===== src/rtl/flow_ram_rmw_if.sv =====
// Request / SRAM-side handshake bundle for the flow table read-modify-write engine.
// master = engine side, slave = requester + SRAM interface side.
`ifndef FLOW_RAM_ADDR_WIDTH
`define FLOW_RAM_ADDR_WIDTH 10
`endif
`ifndef FLOW_RAM_WORD_WIDTH
`define FLOW_RAM_WORD_WIDTH 72
`endif

interface flow_ram_rmw_if #(
  parameter int ADDR_W = `FLOW_RAM_ADDR_WIDTH,
  parameter int WORD_W = `FLOW_RAM_WORD_WIDTH,
  parameter int LEN_W  = 16,
  parameter int TS_W   = 24
);
  logic              req_valid;
  logic              req_ready;
  logic [ADDR_W-1:0] req_addr;
  logic [LEN_W-1:0]  req_len;
  logic [TS_W-1:0]   req_ts;
  logic              read_ready;
  logic              read_en;
  logic [ADDR_W-1:0] read_addr;
  logic [WORD_W-1:0] read_data;
  logic              read_data_new;
  logic              write_ready;
  logic              write_en;
  logic [ADDR_W-1:0] write_addr;
  logic [WORD_W-1:0] write_data;

  modport master (
    input  req_valid, req_addr, req_len, req_ts,
    input  read_ready, read_data, read_data_new, write_ready,
    output req_ready, read_en, read_addr, write_en, write_addr, write_data
  );

  modport slave (
    output req_valid, req_addr, req_len, req_ts,
    output read_ready, read_data, read_data_new, write_ready,
    input  req_ready, read_en, read_addr, write_en, write_addr, write_data
  );
endinterface


===== src/rtl/flow_ram_rmw_ctrl.sv =====
// Per-packet read-modify-write engine for the flow statistics table (pkt/bytes/last-ts).
// Define FLOW_RMW_SATURATE_EN to make the pkt and byte counters saturate instead of wrap.
`ifndef FLOW_RAM_ADDR_WIDTH
`define FLOW_RAM_ADDR_WIDTH 10
`endif
`ifndef FLOW_RAM_WORD_WIDTH
`define FLOW_RAM_WORD_WIDTH 72
`endif

module flow_ram_rmw_ctrl #(
  parameter int ADDR_W        = `FLOW_RAM_ADDR_WIDTH,
  parameter int PKT_W         = 16,
  parameter int BYTE_W        = 32,
  parameter int TS_W          = 24,
  parameter int LEN_W         = 16,
  parameter int INFLIGHT_BITS = 2
) (
  input  logic             clk,
  input  logic             reset,
  flow_ram_rmw_if.master   bus,
  output logic             err_orphan
);
  localparam int WORD_W = PKT_W + BYTE_W + TS_W;
  localparam int DEPTH  = 2**INFLIGHT_BITS;
  localparam int CNT_W  = INFLIGHT_BITS + 1;

  typedef logic [INFLIGHT_BITS-1:0] ptr_t;
  typedef logic [CNT_W-1:0]         cnt_t;

  typedef struct packed {
    logic [ADDR_W-1:0] addr;
    logic [LEN_W-1:0]  len;
    logic [TS_W-1:0]   ts;
  } ctx_t;

  typedef struct packed {
    logic [ADDR_W-1:0] addr;
    logic [WORD_W-1:0] word;
  } wr_t;

  typedef enum logic {ST_INIT, ST_RUN} state_t;

  state_t state, state_nxt;
  logic   req_ready, accept, whs, hazard;

  // in-flight table: ring allocated on accept, retired on write handshake (strictly in order)
  logic [DEPTH-1:0]             tbl_vld;
  logic [DEPTH-1:0][ADDR_W-1:0] tbl_addr;
  ptr_t                         tbl_wp, tbl_rp;
  cnt_t                         inflight;
  logic                         rel_vld;
  logic [ADDR_W-1:0]            rel_addr;

  ctx_t ctx_mem [DEPTH];
  ptr_t ctx_wp, ctx_rp;
  cnt_t ctx_cnt;
  logic ctx_pop, orphan;

  wr_t  wq_mem [DEPTH];
  ptr_t wq_wp, wq_rp;
  cnt_t wq_cnt;
  wr_t  wq_head;
  logic wq_nempty;

  ctx_t              hd;
  logic [PKT_W:0]    pkt_sum;
  logic [BYTE_W:0]   byte_sum;
  logic [PKT_W-1:0]  pkt_new;
  logic [BYTE_W-1:0] byte_new;
  logic [WORD_W-1:0] upd_word;
  logic              unused_ts;

  always_ff @(posedge clk) begin
    if (reset) state <= ST_INIT;
    else       state <= state_nxt;
  end

  always_comb begin
    state_nxt = state;
    req_ready = 1'b0;
    case (state)
      ST_INIT: state_nxt = ST_RUN;
      ST_RUN:  req_ready = bus.read_ready && (inflight < cnt_t'(DEPTH)) && !hazard;
    endcase
  end

  // the just-released address stays hazardous one more cycle for the SRAM write register
  always_comb begin
    hazard = rel_vld && (rel_addr == bus.req_addr);
    for (int i = 0; i < DEPTH; i++)
      if (tbl_vld[i] && (tbl_addr[i] == bus.req_addr)) hazard = 1'b1;
  end

  assign accept        = bus.req_valid && req_ready;
  assign bus.req_ready = req_ready;
  assign bus.read_en   = accept;
  assign bus.read_addr = accept ? bus.req_addr : '0;

  assign wq_nempty      = (wq_cnt != '0);
  assign wq_head        = wq_mem[wq_rp];
  assign bus.write_en   = wq_nempty;
  assign bus.write_addr = wq_nempty ? wq_head.addr : '0;
  assign bus.write_data = wq_nempty ? wq_head.word : '0;
  assign whs            = wq_nempty && bus.write_ready;

  assign ctx_pop = bus.read_data_new && (ctx_cnt != '0);
  assign orphan  = bus.read_data_new && (ctx_cnt == '0);

  always_ff @(posedge clk) begin
    if (reset) begin
      tbl_vld  <= '0;
      tbl_addr <= '0;
      tbl_wp   <= '0;
      tbl_rp   <= '0;
      inflight <= '0;
      rel_vld  <= 1'b0;
      rel_addr <= '0;
    end else begin
      if (accept) begin
        tbl_vld[tbl_wp]  <= 1'b1;
        tbl_addr[tbl_wp] <= bus.req_addr;
        tbl_wp           <= tbl_wp + ptr_t'(1);
      end
      if (whs) begin
        tbl_vld[tbl_rp] <= 1'b0;
        tbl_rp          <= tbl_rp + ptr_t'(1);
      end
      rel_vld  <= whs;
      rel_addr <= whs ? wq_head.addr : '0;
      inflight <= inflight + cnt_t'(accept) - cnt_t'(whs);
    end
  end

  always_ff @(posedge clk) begin
    if (reset) begin
      for (int i = 0; i < DEPTH; i++) ctx_mem[i] <= '0;
      ctx_wp     <= '0;
      ctx_rp     <= '0;
      ctx_cnt    <= '0;
      err_orphan <= 1'b0;
    end else begin
      if (accept) begin
        ctx_mem[ctx_wp] <= '{addr: bus.req_addr, len: bus.req_len, ts: bus.req_ts};
        ctx_wp          <= ctx_wp + ptr_t'(1);
      end
      if (ctx_pop) ctx_rp <= ctx_rp + ptr_t'(1);
      ctx_cnt <= ctx_cnt + cnt_t'(accept) - cnt_t'(ctx_pop);
      if (orphan) err_orphan <= 1'b1;
    end
  end

  assign hd       = ctx_mem[ctx_rp];
  assign pkt_sum  = {1'b0, bus.read_data[PKT_W-1:0]} + (PKT_W+1)'(1);
  assign byte_sum = {1'b0, bus.read_data[PKT_W +: BYTE_W]} + (BYTE_W+1)'(hd.len);

`ifdef FLOW_RMW_SATURATE_EN
  assign pkt_new  = pkt_sum[PKT_W]   ? '1 : pkt_sum[PKT_W-1:0];
  assign byte_new = byte_sum[BYTE_W] ? '1 : byte_sum[BYTE_W-1:0];
`else
  assign pkt_new  = pkt_sum[PKT_W-1:0];
  assign byte_new = byte_sum[BYTE_W-1:0];
`endif

  assign upd_word  = {hd.ts, byte_new, pkt_new};
  assign unused_ts = ^bus.read_data[WORD_W-1 -: TS_W];

  // the queue slot itself is the one-cycle update register
  always_ff @(posedge clk) begin
    if (reset) begin
      for (int i = 0; i < DEPTH; i++) wq_mem[i] <= '0;
      wq_wp  <= '0;
      wq_rp  <= '0;
      wq_cnt <= '0;
    end else begin
      if (ctx_pop) begin
        wq_mem[wq_wp] <= '{addr: hd.addr, word: upd_word};
        wq_wp         <= wq_wp + ptr_t'(1);
      end
      if (whs) wq_rp <= wq_rp + ptr_t'(1);
      wq_cnt <= wq_cnt + cnt_t'(ctx_pop) - cnt_t'(whs);
    end
  end
endmodule


===== src/flat_wrapper.sv =====
// flat-port wrapper written by rule: the top's interface ports become plain ports
module flow_ram_rmw_ctrl_flat 
#(
  parameter int ADDR_W        = `FLOW_RAM_ADDR_WIDTH,
  parameter int PKT_W         = 16,
  parameter int BYTE_W        = 32,
  parameter int TS_W          = 24,
  parameter int LEN_W         = 16,
  parameter int INFLIGHT_BITS = 2
)
  (clk, reset, err_orphan, bus_req_valid, bus_req_addr, bus_req_len, bus_req_ts, bus_read_ready, bus_read_data, bus_read_data_new, bus_write_ready, bus_req_ready, bus_read_en, bus_read_addr, bus_write_en, bus_write_addr, bus_write_data);
  flow_ram_rmw_if #(.ADDR_W(ADDR_W), .LEN_W(LEN_W), .TS_W(TS_W)) bus_i ();
  input  logic clk;
  input  logic reset;
  output logic err_orphan;
  input wire logic [$bits(bus_i.req_valid)-1:0] bus_req_valid;
  input wire logic [$bits(bus_i.req_addr)-1:0] bus_req_addr;
  input wire logic [$bits(bus_i.req_len)-1:0] bus_req_len;
  input wire logic [$bits(bus_i.req_ts)-1:0] bus_req_ts;
  input wire logic [$bits(bus_i.read_ready)-1:0] bus_read_ready;
  input wire logic [$bits(bus_i.read_data)-1:0] bus_read_data;
  input wire logic [$bits(bus_i.read_data_new)-1:0] bus_read_data_new;
  input wire logic [$bits(bus_i.write_ready)-1:0] bus_write_ready;
  output wire logic [$bits(bus_i.req_ready)-1:0] bus_req_ready;
  output wire logic [$bits(bus_i.read_en)-1:0] bus_read_en;
  output wire logic [$bits(bus_i.read_addr)-1:0] bus_read_addr;
  output wire logic [$bits(bus_i.write_en)-1:0] bus_write_en;
  output wire logic [$bits(bus_i.write_addr)-1:0] bus_write_addr;
  output wire logic [$bits(bus_i.write_data)-1:0] bus_write_data;
  assign bus_i.req_valid = bus_req_valid;
  assign bus_i.req_addr = bus_req_addr;
  assign bus_i.req_len = bus_req_len;
  assign bus_i.req_ts = bus_req_ts;
  assign bus_i.read_ready = bus_read_ready;
  assign bus_i.read_data = bus_read_data;
  assign bus_i.read_data_new = bus_read_data_new;
  assign bus_i.write_ready = bus_write_ready;
  assign bus_req_ready = bus_i.req_ready;
  assign bus_read_en = bus_i.read_en;
  assign bus_read_addr = bus_i.read_addr;
  assign bus_write_en = bus_i.write_en;
  assign bus_write_addr = bus_i.write_addr;
  assign bus_write_data = bus_i.write_data;
  flow_ram_rmw_ctrl #(.ADDR_W(ADDR_W), .PKT_W(PKT_W), .BYTE_W(BYTE_W), .TS_W(TS_W), .LEN_W(LEN_W), .INFLIGHT_BITS(INFLIGHT_BITS)) u_core (.clk(clk), .reset(reset), .bus(bus_i), .err_orphan(err_orphan));
endmodule

===== config.mk =====
export PLATFORM = asap7
export DESIGN_NAME = flow_ram_rmw_ctrl_flat
export DESIGN_NICKNAME = d
export VERILOG_FILES = /design/src/rtl/flow_ram_rmw_if.sv /design/src/rtl/flow_ram_rmw_ctrl.sv /design/src/flat_wrapper.sv
export SDC_FILE = /design/constraint.sdc
export NUM_CORES = 1
export LEC_CHECK = 0
export BUFFER_PORTS_ARGS = -buffer_cell BUFx4_ASAP7_75t_R
export CORE_AREA = 1 1 26.9 32.2
export CORNER = BC
export DETAILED_ROUTE_END_ITERATION = 8
export DIE_AREA = 0 0 27.9 33.2
export GPL_ROUTABILITY_DRIVEN = 0
export PLACE_DENSITY = 0.78
export SLEW_MARGIN = 5
export SYNTH_ARGS = -nofsm -noshare
export SYNTH_HDL_FRONTEND = slang
export SYNTH_SLANG_ARGS = --single-unit

===== constraint.sdc =====
# times in ps, capacitances in fF
create_clock -name clk -period 350 [get_ports clk]
set_input_delay 17.5 -clock clk [delete_from_list [all_inputs] [get_ports clk]]
set_output_delay 17.5 -clock clk [all_outputs]
set_load 3 [all_outputs]

Word level (Yosys, flattened, before mapping)
Memory sizes are Yosys's and may differ from the RTL's. A register that Yosys moved wholly into a read port is not among the register bits.
Index checks and enable logic that the tools add are counted.
{"block": "totals", "reg_bits": 78, "mem_bits_rw": 528, "in_bits": 128, "out_inout_bits": 96, "wordCells": 105, "n_memories": 2}
{"name": "u_core.wq_mem", "depth": 4, "word_bits": 82, "rd": 1, "rd_clocked_by_memory_dff": 1, "wr": 4, "line": "flow_ram_rmw_ctrl.sv:59", "rtl": "wr_t wq_mem [DEPTH];"}
{"name": "u_core.ctx_mem", "depth": 4, "word_bits": 50, "rd": 1, "rd_clocked_by_memory_dff": 1, "wr": 4, "line": "flow_ram_rmw_ctrl.sv:54", "rtl": "ctx_t ctx_mem [DEPTH];"}
{"block": "classes", "addsub": 14, "magnitude_cmp": 5, "n_eq_ne": 5, "muxes": 37, "bitwise_logic": 4, "n_reduce_logical": 20}
{"op": "$mux W82", "n": 1}
{"op": "$reduce_or A82 Y1", "n": 1}
{"op": "$mux W72", "n": 1}
{"op": "$eq A10 B10 Y1", "n": 5}
{"op": "$mux W50", "n": 1}
{"op": "$reduce_or A50 Y1", "n": 1}
{"op": "$bwmux W40", "n": 1}
{"op": "$add A32 B16 Y32", "n": 1}
{"op": "$mux W10", "n": 3}
{"op": "$demux W10 S2", "n": 1}
{"op": "$mux W1", "n": 18}
{"op": "$add A16 B1 Y16 const B", "n": 1}
{"op": "$logic_and A1 B1 Y1", "n": 13}
{"op": "$add A2 B1 Y2 const B", "n": 6}
{"op": "$mux W2", "n": 6}
{"op": "$mux W4", "n": 3}
{"op": "$add A3 B1 Y3", "n": 3}
{"op": "$sub A3 B1 Y3", "n": 3}
{"op": "$lt A2 B3 Y1 const B", "n": 2}
{"op": "$reduce_bool A3 Y1", "n": 2}
{"op": "$and A4 B4 Y4", "n": 1}
{"op": "$demux W1 S2", "n": 2}
{"op": "$ge A2 B1 Y1 const B", "n": 2}
{"op": "$not A4 Y4", "n": 1}
{"op": "6 further kinds", "n": 6}

Longest topological paths before layout
Gate-level depths: netlist (run 1).
{"block": "logic_depth", "ltp_word": 15, "ltp_mapped": 18, "depth_no_buf": 14}

Least setup slack after synthesis (run 1)
OpenSTA, ideal clock, no wires.
{"block": "synth_path", "path_kind": "register to register", "start": "register (tool-made name)", "end": "memory u_core.wq_mem[0][44] in the netlist's numbering", "setup_time_ps": 15.1, "arrival_time_ps": 370.1, "required_time_ps": 334.9, "slack_ps": -35.1, "stages_incl_launch_ff": 19, "n_path_buf": 4, "period_less_slack_ps": 385.1, "path_cell_list": "DFFHQNx1 BUFx6f BUFx12f BUFx12f NAND2x1 OA211x2 OAI21x1 INVx2 FAx1 INVx1 OA31x2 OA31x2 AND5x2 OA31x2 OR3x1 BUFx6f AND5x1 XOR2x1 OA21x2"}
{"element": "to (decl)", "line": "flow_ram_rmw_ctrl.sv:59"}

==> impl_metrics.json, run 1 <==
{
  "design.portCount": 224,
  "clkTransAtPathRegs_ps": 18,
  "finalPower_mw": 7.704,
  "fp.coreArea_um2": 803.1,
  "drt-vias-per-instance": 7.573,
  "design_area_um2": 494.2,
  "drc": 0,
  "cp.buffers_inverters": 3,
  "post_synthesis_cells": 3441,
  "start_util_pct": 54.30,
  "cts_sinks": 610,
  "slowest_stage": "DFFHQNx3",
  "globalRoute.totalOverflow": 0,
  "critical_path_peak_fanout": 9,
  "synth.lib_cells_used.distinct": 41,
  "grt_use_total_pct": 12.12,
  "design.final.nets": 3983,
  "synth_async_sr_flop_share_pct": 0,
  "max_freq_mhz": 2808,
  "detail_route.first_pass.iterations": 4,
  "die_area_um2": 926.3,
  "synth_comb_area_leader": "compound AO/OA/AOI/OAI gates",
  "postLayoutSetupSlackWorst_ps": -6.109,
  "synth-simple-area-share_pct": 16.03,
  "clock-skew-final_ps": 12.14,
  "final_core_utilization_pct": 61.53,
  "pwr_density_cell_nw_per_um2": 15590,
  "switching_power_mw": 2.387,
  "via_count_of_the_first_global_routing_pass": 27950,
  "worstHoldPathType": "in2reg",
  "portBuffers": 199,
  "sw_frac_of_total_pct": 30.99,
  "setup_tns_ps": -72.75,
  "timing.final.crit_share_pct": 101.7,
  "crit_path_frequent_cell": "OA31x2",
  "synth_compound_area_share_pct": 28.30,
  "internal_power_mw": 5.316,
  "numCtsBuffers": 29,
  "worst-slew-pin-transition_ps": 192.9,
  "ys_seq_area_share_pct": 40.79,
  "cts-root-buf": "BUFx8",
  "pwr-share-comb_pct": 33.4,
  "routedWlPerCell_um": 2.329,
  "critPathLaunchType": "flip-flop",
  "worstPathArrival_ps": 421,
  "violated_checks": "negative setup slack",
  "setup-violations-final": 26,
  "path_cells": "BUFx6f, NOR2x1, AO21x1, AO21x2, FAx1, INVx1, OA31x2, OA31x2, AND5x2, OA31x2, OR3x1, BUFx6f, AND5x2, XOR2x1, AO22x2",
  "drv_slew": 0,
  "cts_htree_levels": 1,
  "setup.worst_path.end_class": "flip-flop",
  "preCtsSetupSlack_ps": -6.538,
  "number_of_endpoints_with_negative_hold_slack_in_the_final_report": 0,
  "cap_violations": 0,
  "place_inst": 3745,
  "critPathKind": "reg2reg",
  "post_synth_fa_ha_maj_area_fraction_pct": 0.6085,
  "syn_nets": 3573,
  "req_time_crit_path_ps": 415,
  "num_rows": 115,
  "worst_path_dominant_cell_family": "compound AO/OA/AOI/OAI gates",
  "n_antenna_cell": 0,
  "layout.cells.non_filler": 4161,
  "wire_length_of_the_first_global_routing_pass_um": 14730,
  "insertion_delay_to_the_later_sink_of_the_worst_skew_pair_ps": 81,
  "route.vias.total": 31510,
  "relSlewSlack_pct": 39.72,
  "die_width_um": 27.90,
  "cpPeakStageDelay_ps": 60,
  "power_leakage_nw": 342.3,
  "seq_power_share_pct": 42.2,
  "clk_path_buf_depth": 3,
  "syn-cell-area_um2": 436.1,
  "placedInstanceArea_um2": 454.8,
  "routed_wl_um": 9689,
  "synth-warning-count": 1,
  "dr.first_iter.drc_count": 844,
  "synth_top_flop_cell": "DFFHQNx1",
  "place.detailed.hpwl_um": 6156,
  "ir_worst_vdd_uv": 7872,
  "fp.dieH_um": 33.20,
  "synthesis.area_per_instance_um2": 0.1267,
  "cts_tree": "built",
  "rsz0062_at_grt": "true",
  "syn_to_final_growth_pct": 13.32,
  "fin_hold_ws_ps": 1.380,
  "synth_xor_area_share_pct": 4.252,
  "antenna_left": 0,
  "grt_start_max_net_pins": 97,
  "synthesis_stage_register_bit_count": 610,
  "final.min_clock_period_ps": 356.1,
  "pwr-share-clk_pct": 24.4,
  "fraction_of_final_layout_cells_with_drive_strength_greater_than_1_pct": 36.95,
  "outcome": "finished with violations"
}
## final timing paths
kind / start / to / slack (ps) / depth (start not counted)
setup / recovery: flip-flop / u_core.wq_mem[1][44] / -6 / 15
hold / removal: bus_req_len[12] / u_core.ctx_mem[1][36] / 1 / 5
setup reg to reg: flip-flop / u_core.wq_mem[1][44] / -6 / 15
hold reg to reg: u_core.wq_mem[3][17] / u_core.wq_mem[3][17] / 35 / 1
## Yosys cell counts (79+ instances only)
cell	number	share of area, %
AO22x1	97	2.9
OR3x1	229	4.6
NOR2x1	79	1.6
OA21x2	204	4.8
XNOR2x2	83	3.1
OAI21x1	123	3.3
INVx1	487	4.9
BUFx2	255	4.3
OA211x2	257	6.9
AND3x1	94	1.9
NAND2x1	267	5.4
AO21x1	366	7.3
DFFHQNx1	610	41
## cells in the final DEF (no fill, tap or decap), drive strengths merged
cell	synthesis	routed
NAND2	267	267
OA31	6	6
OAI21	123	123
NAND3	1	1
AO31	10	10
AND2	62	62
FA	4	4
OAI22	45	45
CKINVDC	0	1
NOR2	79	79
OA211	257	257
OR2	15	15
AOI21	3	3
AND5	6	6
OA21	204	204
AO21	372	372
OR4	7	7
OR3	229	229
MAJ	14	14
AO221	8	8
XNOR2	85	85
AOI221	1	1
AND3	95	95
AO32	1	1
OA22	1	1
AND4	20	20
XOR2	30	30
OR5	5	5
AO22	102	102
DFFHQN	610	610
BUF	290	714
INV	489	496
## routing by layer
layer  part of all wire, %  vias up  wire length, um  GRT usage, %
M7                       0        -                0             0
M6                       0        0                0             0
M5                     2.2        0              210         1.832
M4                      10      197              980         1.777
M3                      50     1774             4857         25.58
M2                      38    17180             3640         29.57
M1                       -    12370                -             -
## cells by family (layout without fill, tap and decap cells)
family,Yosys count,after routing
xor gates and xnor gates,115,115
and+or+nand+nor,786,786
AOI/OAI and AO/OA,1133,1133
DFF,610,610
buffers and inverters,779,1211
adders and majority gates,18,18
## registers in the layout, indices dropped and copies added, names as in the netlist, named ones only
register and cells:
u_core.ctx_mem 200, u_core.state 1, u_core.wq_mem 328, u_core.rel_addr 10
u_core.wq_rp 2, u_core.wq_wp 2, u_core.tbl_vld 4, u_core.ctx_rp 2
u_core.tbl_wp 2, u_core.wq_cnt 3, u_core.tbl_rp 2, u_core.ctx_wp 2
u_core.inflight 3, u_core.tbl_addr 40, u_core.ctx_cnt 3, u_core.err_orphan 1
u_core.rel_vld 1
## area by class of cell
class	count	area, um^2
clock buffer	45	11.82
clock inverter	8	0.9040
inverter	489	21.45
fill	4243	309.0
timing repair buffer	669	58.51
sequential	610	177.9
tap	288	8.398
multi-input combinational	2052	215.2
## worst reg2reg max path, stage by stage, from the launching register on
cell and delay (ps):
DFFHQNx3 60, BUFx6f 20, NOR2x1 7, AO21x1 12, AO21x2 19, FAx1 17, INVx1 14, OA31x2 22
OA31x2 21, AND5x2 25, OA31x2 22, OR3x1 15, BUFx6f 16, AND5x2 31, XOR2x1 23, AO22x2 22
## what timing repair did
item	in CTS	in global routing
endpoints found under the hold margin	440	5
resized for setup	1	3
setup buffers	0	4
pin swaps	0	12
hold buffers	356	3
setup endpoints to repair	11	53
## power groups by stage
stage	clock [mW]	sequential, mW	combinational (mW)
floorplan	0	3.32	1.99
global placement	0	3.35	2.45
detailed placement	0	3.36	2.46
CTS	1.88	3.26	2.55
global route	1.95	3.26	2.67
finish	1.88	3.25	2.57
Note: power is estimated with default switching activity, not from simulation.
==> inputs of run 2 (changes only) <==
Settings changed: CORE_AREA 1 1 26.9 32.2 to 1 1 24.8 29.7, DIE_AREA 0 0 27.9 33.2 to 0 0 25.8 30.7, PLACE_DENSITY 0.78 to 0.86.
Clock period 350 ps to 460 ps, I/O delays scaled along.
==> impl_metrics.json, run 2 (synthesized netlist as in run 1, its figures left out) <==
{
  "cap_violations": 0,
  "commonest_cells_after_routing_fill_and_taps_aside": "DFFHQNx1, INVx1, AO21x1, BUFx2, NAND2x1",
  "outcome": "finished with violations",
  "syn_to_final_growth_pct": 10.15,
  "clock-skew-final_ps": 13.71,
  "die_width_um": 25.80,
  "grt_use_total_pct": 14.30,
  "postCtsSetupRepairBufs": 0,
  "wire_length_of_the_first_global_routing_pass_um": 14950,
  "route.vias.total": 32030,
  "rsz0062_at_grt": "false",
  "fp.coreArea_um2": 680.0,
  "crit_path_frequent_cell": "AND5x1",
  "registers.top_by_ff_count": "u_core.wq_mem",
  "design.final.nets": 3865,
  "sequential_cell_area_um2": 177.9,
  "grt_start_max_net_pins": 99,
  "cpPeakStageDelay_ps": 63,
  "req_time_crit_path_ps": 527,
  "numCtsBuffers": 28,
  "fillerInstances": 3111,
  "cp.buffers_inverters": 2,
  "max_freq_mhz": 2162,
  "placedInstanceArea_um2": 446.3,
  "cts_tree": "built",
  "routed_wl_um": 9692,
  "multiInputGateArea_um2": 214.8,
  "final_core_utilization_pct": 70.64,
  "setup_tns_ps": -7.327,
  "preCtsSetupSlack_ps": 57.13,
  "postLayoutSetupSlackWorst_ps": -2.529,
  "max_ffs_per_register": 328,
  "clkTransAtPathRegs_ps": 16,
  "clk_path_buf_depth": 3,
  "violated_checks": "negative setup slack",
  "start_util_pct": 64.13,
  "critPathLaunchType": "flip-flop",
  "cts_htree_levels": 1,
  "num_rows": 106,
  "drc": 0,
  "antenna_left": 0,
  "n_antenna_cell": 0,
  "relSlewSlack_pct": 25.44,
  "slowest_stage": "DFFHQNx3",
  "globalRoute.totalOverflow": 0,
  "die_area_um2": 792.1,
  "routedWlPerCell_um": 2.445,
  "final.min_clock_period_ps": 462.5,
  "largestRegisters": "u_core.wq_mem: 328 flops, u_core.ctx_mem: 200 flops, u_core.tbl_addr: 40 flops",
  "worstHoldPathType": "in2reg",
  "detail_route.first_pass.iterations": 4,
  "dr.first_iter.drc_count": 847,
  "fraction_of_final_layout_cells_with_drive_strength_greater_than_1_pct": 34.83,
  "worst_path_dominant_cell_family": "compound AO/OA/AOI/OAI gates",
  "portBuffers": 199,
  "pwr_density_cell_nw_per_um2": 12060,
  "timing.final.crit_share_pct": 100.5,
  "ir_worst_vdd_uv": 5722,
  "via_count_of_the_first_global_routing_pass": 29250,
  "path_cells": "BUFx6f, OA211x2, AO21x2, XOR2x2, AND5x1, OA31x2, OR3x1, AND5x1, XOR2x1, BUFx2, AO22x2",
  "cts_sinks": 610,
  "place.detailed.hpwl_um": 5910,
  "critPathKind": "reg2reg",
  "power_leakage_nw": 330.4,
  "setup.worst_path.end_class": "flip-flop",
  "cts-root-buf": "BUFx8",
  "worst-slew-pin-transition_ps": 238.6,
  "number_of_endpoints_with_negative_hold_slack_in_the_final_report": 0,
  "mostFrequentLayoutCell": "DFFHQNx1",
  "drv_slew": 0,
  "design_area_um2": 480.4,
  "insertion_delay_to_the_later_sink_of_the_worst_skew_pair_ps": 83,
  "critical_path_peak_fanout": 85,
  "design.portCount": 224,
  "fp.dieH_um": 30.70,
  "drt-vias-per-instance": 8.080,
  "worstPathArrival_ps": 530,
  "setup-violations-final": 4
}
==> run 2: worst min-delay path, stage by stage <==
cell and delay [ps]:
BUFx2 11, BUFx2 13, BUFx4 17, BUFx2 15, AO22x1 15
==> run 2: area by class of cell <==
class | instances | share of cell area, %
inverters | 489 | 4.465
clock inverters | 6 | 0.1093
well taps | 212 | 1.287
clock buffers | 43 | 2.389
multi-input cells | 2052 | 44.72
flip-flops and latches | 610 | 37.04
repair buffers | 552 | 9.995
==> run 2: final timing paths <==
kind	from	end	slack [ps]	cells after the start
setup / recovery	flip-flop	u_core.wq_mem[1][44]	-3	11
hold / removal	bus_req_len[5]	u_core.ctx_mem[3][29]	0.6	5
setup reg to reg	flip-flop	u_core.wq_mem[1][44]	-3	11
hold reg to reg	u_core.wq_mem[3][0]	u_core.wq_mem[3][0]	35	1
==> run 2: per-stage QoR <==
| step | hold WS, ps | instances | total power, mW |
|---|---|---|---|
| 2_1_floorplan | 25.60 | 3441 | 4.041 |
| 3_3_place_gp | 34.73 | 3612 | 4.363 |
| 3_5_place_dp | 35.16 | 3612 | 4.394 |
| 4_1_cts | 0.04347 | 3959 | 5.769 |
| 5_1_grt | 0.03237 | 3964 | 5.909 |
| 6_report | 0.6116 | 3964 | 5.794 |
==> run 2: repair_timing <==
| action | 4_1_cts | 5_1_grt |
|---|---|---|
| hold buffers | 298 | 5 |
| resized for setup | 0 | 0 |
| hold endpoints to repair | 407 | 8 |
==> run 2: power breakdown <==
group / switching, mW / total, mW / leakage [nW] / internal (mW)
combinational: 0.971 / 1.92 / 218 / 0.950
sequential: 0.148 / 2.48 / 100 / 2.33
clock: 0.682 / 1.39 / 11.7 / 0.710
total: 1.80 / 5.79 / 330 / 3.99
==> run 2: per-layer routing <==
metal / part of all wire, % / wire length, um / track usage, %
M2: 33 / 3186 / 32.52
M3: 52 / 5028 / 31.77
M4: 13 / 1227 / 2.191
M5: 2.6 / 248 / 2.463
M6: 0 / 0 / 0
M7: 0.021 / 2 / 0
==> inputs of run 3 (changes only) <==
Settings changed: REMOVE_ABC_BUFFERS from default to 1.
==> impl_metrics.json, run 3 (synthesized netlist as in run 1, its figures left out) <==
{
  "outcome": "finished with violations",
  "violated_checks": "negative hold slack",
  "fraction_of_final_layout_cells_with_drive_strength_greater_than_1_pct": 35.18,
  "cts_sinks": 610,
  "cts-root-buf": "BUFx8",
  "detail_route.first_pass.iterations": 6,
  "postLayoutSetupSlackWorst_ps": 21.73,
  "place.detailed.hpwl_um": 5875,
  "wire_length_of_the_first_global_routing_pass_um": 15110,
  "critical_path_peak_fanout": 82,
  "preCtsSetupSlack_ps": 63.75,
  "clk_path_buf_depth": 3,
  "rsz0062_at_grt": "false",
  "pwr-share-clk_pct": 26.1,
  "power_leakage_nw": 334.4,
  "start_util_pct": 64.13,
  "n_antenna_cell": 0,
  "design.final.nets": 3879,
  "drc": 0,
  "dr.first_iter.drc_count": 891,
  "critPathKind": "reg2out",
  "die_area_um2": 792.1,
  "clock-skew-final_ps": 11.37,
  "layout.cells.non_filler": 3981,
  "setup-violations-final": 0,
  "insertion_delay_to_the_later_sink_of_the_worst_skew_pair_ps": 81,
  "worstPathArrival_ps": 415,
  "antenna_left": 0,
  "fp.coreArea_um2": 680.0,
  "num_rows": 106,
  "cap_violations": 0,
  "mostFrequentLayoutCell": "DFFHQNx1",
  "drt-vias-per-instance": 8.028,
  "grt_use_total_pct": 14.41,
  "critPathLaunchType": "flip-flop",
  "commonest_cells_after_routing_fill_and_taps_aside": "DFFHQNx1, INVx1, AO21x1, BUFx2, NAND2x1",
  "cts_tree": "built",
  "fillerInstances": 3159,
  "sw_frac_of_total_pct": 30.52,
  "worst-slew-pin-transition_ps": 287.0,
  "route.vias.total": 31960,
  "routedWlPerCell_um": 2.446,
  "post_cts_resize_count": 0,
  "timing.final.crit_share_pct": 95.28,
  "die_width_um": 25.80,
  "setup.worst_path.end_class": "output port",
  "portBuffers": 199,
  "routed_wl_um": 9736,
  "globalRoute.totalOverflow": 0,
  "max_freq_mhz": 2282,
  "max_ffs_per_register": 328,
  "largestRegisters": "u_core.wq_mem: 328 flops, u_core.ctx_mem: 200 flops, u_core.tbl_addr: 40 flops",
  "switching_power_mw": 1.816,
  "clkTransAtPathRegs_ps": 23,
  "drv_slew": 0,
  "numCtsBuffers": 29,
  "internal_power_mw": 4.134,
  "relSlewSlack_pct": 10.30,
  "pwr_density_cell_nw_per_um2": 12300,
  "place_inst": 3613,
  "ir_worst_vdd_uv": 4851,
  "seq_power_share_pct": 41.9,
  "final_core_utilization_pct": 71.13,
  "worstHoldPathType": "in2reg",
  "fp.dieH_um": 30.70,
  "cts_htree_levels": 1,
  "grt_start_max_net_pins": 133,
  "setup_tns_ps": 0,
  "pwr-share-comb_pct": 32.0,
  "req_time_crit_path_ps": 437,
  "registers.top_by_ff_count": "u_core.wq_mem",
  "number_of_endpoints_with_negative_hold_slack_in_the_final_report": 5,
  "syn_to_final_growth_pct": 10.92,
  "fin_hold_ws_ps": -1.307,
  "via_count_of_the_first_global_routing_pass": 29700,
  "final.min_clock_period_ps": 438.3,
  "design.portCount": 224
}
[run 3: changes by cell type in the layout (fill, tap and decap cells not counted), moves of 2 or more]
cell    previous run  this run
BUFx12             4         6
BUFx2            306       317
BUFx24             2         7
INVx3              3         5
INVx5              3         1
[run 3: per-stage QoR]
| stage | total power [mW] | instance area (um^2) |
|---|---|---|
| after CTS | 5.930 | 483.6 |
| after floorplan | 4.414 | 413.8 |
| after global routing | 6.067 | 483.7 |
| after detailed placement | 4.387 | 446.7 |
| final | 5.950 | 483.7 |
| after global placement | 4.358 | 446.7 |
[run 3: final cells by class]
cell class	count	area (um^2)	share of cell area (%)
Clock inverter	6	0.5395	0.1115
Tap cell	212	6.182	1.278
Multi-Input combinational cell	2052	214.8	44.41
Inverter	489	21.46	4.437
Clock buffer	47	13.50	2.791
Timing Repair Buffer	565	49.27	10.18
Sequential cell	610	177.9	36.79
[run 3: final timing paths]
check	cells after the start	slack, ps	from	end
setup / recovery	5	22	flip-flop	bus_write_addr[7]
hold / removal	5	-1	bus_req_len[12]	u_core.ctx_mem[2][36]
setup reg to reg	12	33	flip-flop	u_core.wq_mem[3][40]
hold reg to reg	1	36	u_core.wq_mem[3][0]	u_core.wq_mem[3][0]
[run 3: critical path, cell delays in order (launching register included)]
cell and delay (ps):
DFFHQNx2 82, INVx2 100, OA211x2 73, AO21x1 23, AND2x2 18, BUFx4 20
[run 3: timing repair]
| action | in CTS | in global routing |
|---|---|---|
| setup buffers | 0 | 0 |
| hold buffers | 313 | 2 |
| hold endpoints to repair | 426 | 3 |
[run 3: power groups by stage]
stage	Sequential, mW	Clock (mW)	Combinational [mW]
floorplan	2.64	0	1.78
global placement	2.56	0	1.80
detailed placement	2.57	0	1.82
CTS	2.50	1.55	1.88
global route	2.50	1.60	1.96
finish	2.50	1.55	1.90
[run 3: metal layers]
metal  wire length [um]  global-route usage, %  part of all wire [%]
M2                 3120                  31.45                    32
M3                 5245                  33.32                    54
M4                 1143                  2.021                    12
M5                  221                  2.357                   2.3
M6                    0                      0                     0
M7                    3                0.03535                 0.031
